File: src/rtl/reg_bank_pkg.sv
// -----------------------------------------------------------------------------
// reg_bank_pkg
// Shared types and constants for the sequenced, double-buffered register bank.
//   state_t          : fill/commit state machine encoding
//   REG_BANK_MIN_CH  : smallest channel count the bank supports
// No ports; imported by reg_bank_seq.
// -----------------------------------------------------------------------------
package reg_bank_pkg;

    localparam int REG_BANK_MIN_CH = 2;

    typedef enum logic [1:0] {
        IDLE   = 2'd0,
        FILL   = 2'd1,
        COMMIT = 2'd2
    } state_t;

endpackage

File: src/rtl/reg_bank_seq_edge_rise.sv
// -----------------------------------------------------------------------------
// edge_rise
// Single-cycle rising-edge detector for a signal already synchronous to clk.
// Reusable for button inputs; RESET_VAL chooses what the previous-sample
// register holds after reset, so an input held high through reset release can
// be made to produce no pulse (RESET_VAL = 1).
// Ports:
//   clk    in  1  clock, rising edge
//   rst_n  in  1  asynchronous active-low reset
//   in     in  1  level input
//   pulse  out 1  high for the cycle where in is high and was low last cycle
// -----------------------------------------------------------------------------
module edge_rise #(
    parameter bit RESET_VAL = 1'b0
) (
    input  logic clk,
    input  logic rst_n,
    input  logic in,
    output logic pulse
);

    logic in_q;

    always_ff @(posedge clk or negedge rst_n) begin
        if (!rst_n) begin
            in_q <= RESET_VAL;
        end else begin
            in_q <= in;
        end
    end

    assign pulse = in & ~in_q;

endmodule

File: src/rtl/reg_bank_seq.sv
// -----------------------------------------------------------------------------
// reg_bank_seq
// Sequenced, double-buffered bank of NUM_CH registers of WIDTH bits, loaded one
// slot per rising edge of load from the shared bus d. When the last slot is
// filled the whole staging set is copied to q in a single cycle, so downstream
// logic never sees a partially updated set.
//
// Optional feature macro: REG_BANK_READBACK_EN
//   When defined, adds rd_sel/rd_data for combinational readback of the staging
//   registers (out-of-range rd_sel reads 0).
//
// Ports:
//   clk     in  1             clock, rising edge
//   rst_n   in  1             asynchronous active-low reset
//   d       in  WIDTH         data captured on a load rising edge
//   load    in  1             level capture request (edge detected inside)
//   clear   in  1             synchronous abort of a partial fill / pending commit
//   q       out NUM_CH*WIDTH  committed bank, channel i at [i*WIDTH +: WIDTH]
//   ch_idx  out CW            next slot to be filled
//   busy    out 1             a set is partially staged or committing
//   valid   out 1             one-cycle pulse after q updates
//   rd_sel  in  CW            staging readback select (REG_BANK_READBACK_EN)
//   rd_data out WIDTH         staging readback data   (REG_BANK_READBACK_EN)
// -----------------------------------------------------------------------------
module reg_bank_seq
    import reg_bank_pkg::*;
#(
    parameter  int WIDTH  = 8,
    parameter  int NUM_CH = 3,
    localparam int CW     = $clog2(NUM_CH)
) (
    input  logic                    clk,
    input  logic                    rst_n,
    input  logic [WIDTH-1:0]        d,
    input  logic                    load,
    input  logic                    clear,
    output logic [NUM_CH*WIDTH-1:0] q,
    output logic [CW-1:0]           ch_idx,
    output logic                    busy,
    output logic                    valid
`ifdef REG_BANK_READBACK_EN
    ,
    input  logic [CW-1:0]           rd_sel,
    output logic [WIDTH-1:0]        rd_data
`endif
);

    generate
        if (NUM_CH < REG_BANK_MIN_CH) begin : g_bad_num_ch
            $error("reg_bank_seq: NUM_CH must be at least %0d", REG_BANK_MIN_CH);
        end
    endgenerate

    localparam logic [CW-1:0] LAST_PTR = CW'(NUM_CH - 1);

    state_t            state;
    state_t            next_state;
    logic [CW-1:0]     ptr;
    logic [CW-1:0]     ptr_next;
    logic              ld_edge;
    logic              stage_we;
    logic              commit;
    logic [WIDTH-1:0]  stage [NUM_CH];

    // Previous-load register resets high so a load held through reset release
    // is not mistaken for a fresh request.
    edge_rise #(
        .RESET_VAL (1'b1)
    ) u_load_edge (
        .clk   (clk),
        .rst_n (rst_n),
        .in    (load),
        .pulse (ld_edge)
    );

    always_ff @(posedge clk or negedge rst_n) begin
        if (!rst_n) begin
            state <= IDLE;
            ptr   <= '0;
        end else begin
            state <= next_state;
            ptr   <= ptr_next;
        end
    end

    // clear takes precedence over a simultaneous load edge everywhere; in IDLE
    // there is nothing to abort, it only suppresses the capture. A load edge in
    // COMMIT is dropped because the set is already complete.
    always_comb begin
        next_state = state;
        ptr_next   = ptr;
        stage_we   = 1'b0;
        commit     = 1'b0;
        case (state)
            IDLE: begin
                if (!clear && ld_edge) begin
                    stage_we   = 1'b1;
                    ptr_next   = CW'(1);
                    next_state = FILL;
                end
            end
            FILL: begin
                if (clear) begin
                    ptr_next   = '0;
                    next_state = IDLE;
                end else if (ld_edge) begin
                    stage_we = 1'b1;
                    if (ptr == LAST_PTR) begin
                        ptr_next   = '0;
                        next_state = COMMIT;
                    end else begin
                        ptr_next = ptr + CW'(1);
                    end
                end
            end
            COMMIT: begin
                ptr_next   = '0;
                next_state = IDLE;
                commit     = !clear;
            end
            default: begin
                ptr_next   = '0;
                next_state = IDLE;
            end
        endcase
    end

    // Staging slots, committed bank and the valid pulse. Staging is never
    // cleared by clear; stale contents are simply overwritten by the next set.
    always_ff @(posedge clk or negedge rst_n) begin
        if (!rst_n) begin
            for (int i = 0; i < NUM_CH; i++) begin
                stage[i] <= '0;
            end
            q     <= '0;
            valid <= 1'b0;
        end else begin
            if (stage_we) begin
                stage[ptr] <= d;
            end
            if (commit) begin
                for (int i = 0; i < NUM_CH; i++) begin
                    q[i*WIDTH +: WIDTH] <= stage[i];
                end
            end
            valid <= commit;
        end
    end

    assign busy   = (state == FILL) || (state == COMMIT);
    assign ch_idx = ptr;

`ifdef REG_BANK_READBACK_EN
    always_comb begin
        rd_data = '0;
        if (int'(rd_sel) < NUM_CH) begin
            rd_data = stage[rd_sel];
        end
    end
`endif

endmodule

File: config.mk
export PLATFORM = ihp-sg13g2
export DESIGN_NAME = reg_bank_seq
export DESIGN_NICKNAME = d
export VERILOG_FILES = /design/src/rtl/reg_bank_pkg.sv /design/src/rtl/reg_bank_seq_edge_rise.sv /design/src/rtl/reg_bank_seq.sv
export SDC_FILE = /design/constraint.sdc
export NUM_CORES = 1
export LEC_CHECK = 0
export ABC_CLOCK_PERIOD_IN_PS = 1150
export BUFFER_PORTS_ARGS = -buffer_cell sg13g2_buf_2
export CORE_MARGIN = 25
export CORE_UTILIZATION = 56
export CTS_BUF_LIST = sg13g2_buf_2 sg13g2_buf_4 sg13g2_buf_8
export CTS_CLUSTER_DIAMETER = 200
export CTS_CLUSTER_SIZE = 5
export DETAILED_ROUTE_END_ITERATION = 12
export PLACE_DENSITY = 0.83
export SLEW_MARGIN = 25
export SYNTH_ARGS = -nofsm -noshare
export SYNTH_HDL_FRONTEND = slang
export SYNTH_SLANG_ARGS = --single-unit
File: constraint.sdc
create_clock -name clk -period 1.15 [get_ports clk]
set_input_delay 0.0575 -clock clk [delete_from_list [all_inputs] [get_ports clk]]
set_output_delay 0.0575 -clock clk [all_outputs]
set_load 0.03 [all_outputs]
==> flow_summary.toml, run 1 <==
[finish]
multi_input_area_mm2 = 0.00112
stdcell_area_mm2 = 0.00450
final_cells = 198
fin_nets = 210
seq_area_mm2 = 0.00265
drive_above_1_share = 0.288
fillers = 278
area_delta_synth_final_pct = 16.0
antennaDiodeCount = 0

[synthesis]
synth_compound_area_frac = 0.0117
netlist_instances = 134
muxShareOfSynthArea = 0.224
synth_xor_area_frac = 0.00374
seq_area_frac_synth = 0.681
avgSynthCellArea_um2 = 29.0
syn_nets = 146
ys_ff_latch = 54
synth_comb_area_leader = "multiplexers"
syn_area_mm2 = 0.00388
ys.warnings.count = 1
yosysUniqueCellTypes = 18
synth-simple-area-share = 0.0500

[detailed_routing]
vias = 1250
via_per_inst = 6.31
wl_metal3_um = 2740
wl_metal2_um = 3590
wl_per_cell_um = 32.5
wl_um = 6430
top_layer = "Metal4"
drtIter0Drc = 94
drt_pass1_iterations = 4
drc = 0
dr_wl_metal4_um = 105
drtAntennaViolNets = 0

[setup_path]
cp-start-kind = "flip-flop"
worstPathRequired_ps = 1270
critPathArrivalTime_ps = 1150
cp-end-kind = "flip-flop"
critPathKind = "reg -> reg"
slowest_stage = "dfrbpq_1"
cpPeakStageDelay_ps = 220
crit_chain = "inv_1 -> and3_1 -> buf_2 -> buf_8 -> mux2_1"
r2r_slack_ps = 110
worstPathMaxFanout = 8

[placement]
placed_area_mm2 = 0.00435
place_hpwl_um = 5090
dp.cells = 186
post-place-ws_ps = 117
portBuffers = 39
gp_congestion = 0.510

[global_routing]
gr-total-overflow = 0
grt_pass1_wl_um = 9990
grt_usage = 0.0518
grt_pass1_vias = 1365
antenna_found_initial = 0
grt_max_degree = 9

[run_status]
outcome = "completed"

[die]
num_rows = 21
dieWidth_um = 133
die-area_mm2 = 0.0178
core_area_mm2 = 0.00655
die_h_um = 133
tap_cells = 0
ios = 40
start_util = 0.592

[sta]
finalSetupViolCount = 0
finalMaxSlewViolations = 0
fin_crit_sh = 0.904
fanout_violations = 0
rsz0062_at_grt = "no"
final-hold-violation-count = 0
relSlewSlack = 0.897
min_period_ps = 1040
timing.final.ws_setup_ps = 110
clock_skew_ps = 4.64
timing.hold.ws_ps = 17.3
worst_pin_slew_ps = 259
fmax_ghz = 0.962
final.setup.tns_ps = 0

[cts]
cts_setup_buffers = 0
cts_buffer_depth = 2
ctsHtreeMaxLevel = 3
cts_root_buffer = "buf_4"
cts_tree = "done"
post_cts_resized = 0
cts_sinks = 54
insertion_delay_ps = 230
numCtsBuffers = 9
clk_pin_slew_worst_paths_ps = 50

[power]
p_leak_uw = 0.160
power.density_mw_per_mm2 = 843
vdd_ir_drop_max_mv = 4.03

[hold_path]
hold_path.class = "in -> reg"

[run]
maxCapViolCount = 0
-- cells in the mapped netlist --
cell	instances	area share
o21ai_1	1	0.0023
buf_4	3	0.011
mux2_1	48	0.22
nor2_1	2	0.0037
or4_1	3	0.011
nand3_1	1	0.0023
nand3b_1	1	0.0033
inv_1	4	0.0056
dfrbpq_1	54	0.68
a21oi_1	4	0.0093
nand2b_1	1	0.0023
nand2_1	2	0.0037
buf_8	2	0.012
nor4_1	3	0.0084
nand2b_2	2	0.0075
xor2_1	1	0.0037
nor3_2	1	0.0042
and3_1	1	0.0033
-- state kept, by name (all words and copies together), names as in the netlist --
name and count:
q 24, stage 24, ch_idx 2, state 2, u_load_edge.in_q 1, valid 1
-- layout make-up --
type | count | share of cell area
multi-input combinational | 71 | 0.250
clock buffer | 9 | 0.0290
sequential | 54 | 0.587
clock inverter | 2 | 0.00242
timing repair buffer | 58 | 0.127
inverter | 4 | 0.00483
-- timing repair --
action,4_1_cts,5_1_grt
hold buffers,1,0
setup endpoints to repair,0,0
hold endpoints to repair,1,0
-- metrics by stage --
step / util / power [µW]
2_1_floorplan: - / 3040
3_3_place_gp: 0.663 / 3140
3_5_place_dp: 0.663 / 3160
4_1_cts: 0.687 / 3820
5_1_grt: 0.687 / 3920
6_report: 0.687 / 3800
-- logic make-up after synthesis --
| family | count (synthesis) |
|---|---|
| AO/OA/AOI/OAI | 5 |
| multiplexers | 48 |
| buffers and inverters | 9 |
| XOR/XNOR | 1 |
| AND/OR/NAND/NOR | 17 |
| flip-flops | 54 |
-- path summary, 6_finish.rpt --
| kind | start | end | depth (start not counted) |
|---|---|---|---|
| min | clear | state[0] | 2 |
| min reg2reg | q[22] | q[22] | 1 |
| max in group asynchronous | rst_n | q[11] | 3 |
| max reg2reg | state[0] | q[5] | 5 |
| min in group asynchronous | rst_n | stage[0] | 1 |
| max | state[0] | q[5] | 5 |
-- power breakdown --
group,total [µW],switching (µW),internal [µW]
registers,2890,83.6,2810
logic,230,94.0,136
clock network,671,377,294
-- metal layers --
metal / GRT usage / up-vias
Metal1: - / 648
Metal4: 0 / 0
Metal3: 0.0786 / 26
Metal2: 0.135 / 576
Metal5: 0 / -
-- layout by cell type, fill, tap and decap left out, types with 2 or more instances in the layout --
| cell type | instances |
|---|---|
| dfrbpq_1 | 54 |
| buf_1 | 12 |
| buf_8 | 4 |
| or4_1 | 3 |
| nor4_1 | 3 |
| a21oi_1 | 4 |
| nor2_1 | 2 |
| buf_2 | 41 |
| nand2_1 | 2 |
| nand2b_2 | 2 |
| buf_4 | 9 |
| mux2_1 | 48 |
| inv_1 | 6 |
-- critical path, delay by kind of cell, from the launching register on --
family	cells	cell delay [ps]
buffers and inverters	3	360
flip-flops	1	220
AND/OR/NAND/NOR	1	180
multiplexers	1	160
No activity file was read; power rests on OpenSTA's default activity.
==> run 2, diff against run 1 <==
--- a/config.mk
+++ b/config.mk
@@ -14,6 +14,7 @@
 export CTS_CLUSTER_SIZE = 5
 export DETAILED_ROUTE_END_ITERATION = 12
 export PLACE_DENSITY = 0.83
+export REMOVE_ABC_BUFFERS = 1
 export SLEW_MARGIN = 25
 export SYNTH_ARGS = -nofsm -noshare
 export SYNTH_HDL_FRONTEND = slang
==> run 2 against run 1 <==
Clock skew grew 0.68 ps. Maximum frequency shrank 5.4%. Setup slack lost 60 ps. Critical path depth is the same. Flip-flop and latch count is the same. Clock power shrank 1%. Design area shrank 0.93%. Via count shrank 1.8%. Sequential power is essentially flat.
==> flow_summary.toml, run 2 (same netlist as run 1, synthesis figures left out) <==
[setup_path]
critPathKind = "in -> reg"
cp-end-kind = "flip-flop"
cp-start-kind = "input port"
r2r_slack_ps = 90
reg2reg_depth = 3
worstPathMaxFanout = 8
rr_endpoint = "stage[23]"
rr_startpoint = "state[1]"
cpPeakStageDelay_ps = 380
slowest_stage = "or4_1"
critPathArrivalTime_ps = 1220
crit_chain = "dlygate4sd3_1 -> buf_2 -> nand2b_2 -> or4_1 -> mux2_1"
worstPathRequired_ps = 1270

[detailed_routing]
via_per_inst = 6.27
drc = 0
wl_per_cell_um = 31.5
drtIter0Drc = 53
wl_um = 6180
dr_wl_metal4_um = 92
drt_pass1_iterations = 4
wl_metal2_um = 3230
wl_metal3_um = 2860
drtAntennaViolNets = 0
vias = 1228

[die]
dieWidth_um = 133
die_h_um = 133
ios = 40
num_rows = 21
core_area_mm2 = 0.00655
die-area_mm2 = 0.0178
tap_cells = 0
start_util = 0.592

[global_routing]
grt_max_degree = 9
grt_pass1_wl_um = 9460
grt_usage = 0.0497
antenna_found_initial = 0
gr-total-overflow = 0
grt_pass1_vias = 1330

[sta]
min_period_ps = 1100
rsz0062_at_grt = "no"
relSlewSlack = 0.890
final.setup.tns_ps = 0
worst_pin_slew_ps = 276
fmax_ghz = 0.910
fin_crit_sh = 0.956
final-hold-violation-count = 0
fanout_violations = 0
clock_skew_ps = 5.31
finalSetupViolCount = 0
timing.final.ws_setup_ps = 50.6
finalMaxSlewViolations = 0

[cts]
ctsHtreeMaxLevel = 3
cts_root_buffer = "buf_4"
insertion_delay_ps = 240
cts_buffer_depth = 2
cts_setup_buffers = 0
cts_sinks = 54
numCtsBuffers = 9
clk_pin_slew_worst_paths_ps = 50
cts_tree = "done"

[finish]
layout_commonest_cell = "dfrbpq_1"
drive_above_1_share = 0.301
area_delta_synth_final_pct = 14.9
antennaDiodeCount = 0
fillers = 262
multi_input_area_mm2 = 0.00112
fin_nets = 208
largestRegisters = "q (24), stage (24)"
seq_area_mm2 = 0.00265
final_cells = 196
most-common-layout-cells = "dfrbpq_1, mux2_1, buf_2, buf_4, buf_1"

[power]
power.density_mw_per_mm2 = 848
vdd_ir_drop_max_mv = 2.48
p_leak_uw = 0.165

[placement]
portBuffers = 39
gp_congestion = 0.534
post-place-ws_ps = 90.1
place_hpwl_um = 4870
dp.cells = 183

[hold_path]
holdPathStages = 2
hp-start = "d[6]"
hold_path.class = "in -> reg"
holdPathEnd = "stage[6]"

[run]
maxCapViolCount = 0

[run_status]
outcome = "completed"
[run 2: cell count changes in the layout (fill, tap and decap cells not counted), sizes merged]
cell / change
buf: -3
dlygate4sd3: +1
[run 2: per-layer routing]
| metal | GRT usage | up-vias | share of wire |
|---|---|---|---|
| Metal1 | - | 643 | - |
| Metal2 | 0.123 | 561 | 0.52 |
| Metal3 | 0.0798 | 22 | 0.46 |
| Metal4 | 0.000520 | 2 | 0.015 |
| Metal5 | 0 | - | 0.00065 |
[run 2: worst max-delay path, delay by kind of cell]
family                 cells  cell delay, ps
muxes                      1             190
buffers and inverters      2             460
and+or+nand+nor            2             510
[run 2: through the flow]
stage	power, µW	utilization	instance area, µm²	hold WS (ps)
2_1_floorplan	3040	-	3790	108
3_3_place_gp	3130	0.654	4290	214
3_5_place_dp	3150	0.654	4290	229
4_1_cts	3800	0.681	4460	20.8
5_1_grt	3910	0.681	4460	5.92
6_report	3780	0.681	4460	26.2
[run 2: where the power goes]
part | total, µW | internal (µW) | switching [µW]
logic | 229 | 135 | 93.7
clock network | 664 | 293 | 371
registers | 2890 | 2810 | 76.8
[run 2: worst max-delay path by stage]
stage,cells past startpoint,endpoint,start
after floorplan,3,q[0],state[0]
after global placement,4,q[22],state[0]
after detailed placement,4,q[14],state[0]
after CTS,5,stage[23],clear
after global routing,4,stage[9],state[1]
final,5,stage[23],clear
[run 2: layout make-up]
cell class	instances	area share
clock buffer	9	0.0293
clock inverter	2	0.00244
inverter	4	0.00488
multi-input combinational	71	0.252
sequential	54	0.593
timing repair buffer	56	0.118
[run 2: repair_timing]
action	in CTS	in global routing
resized for setup	0	1
endpoints found under the setup margin	0	2
hold buffers	2	0
hold endpoints to repair	2	0
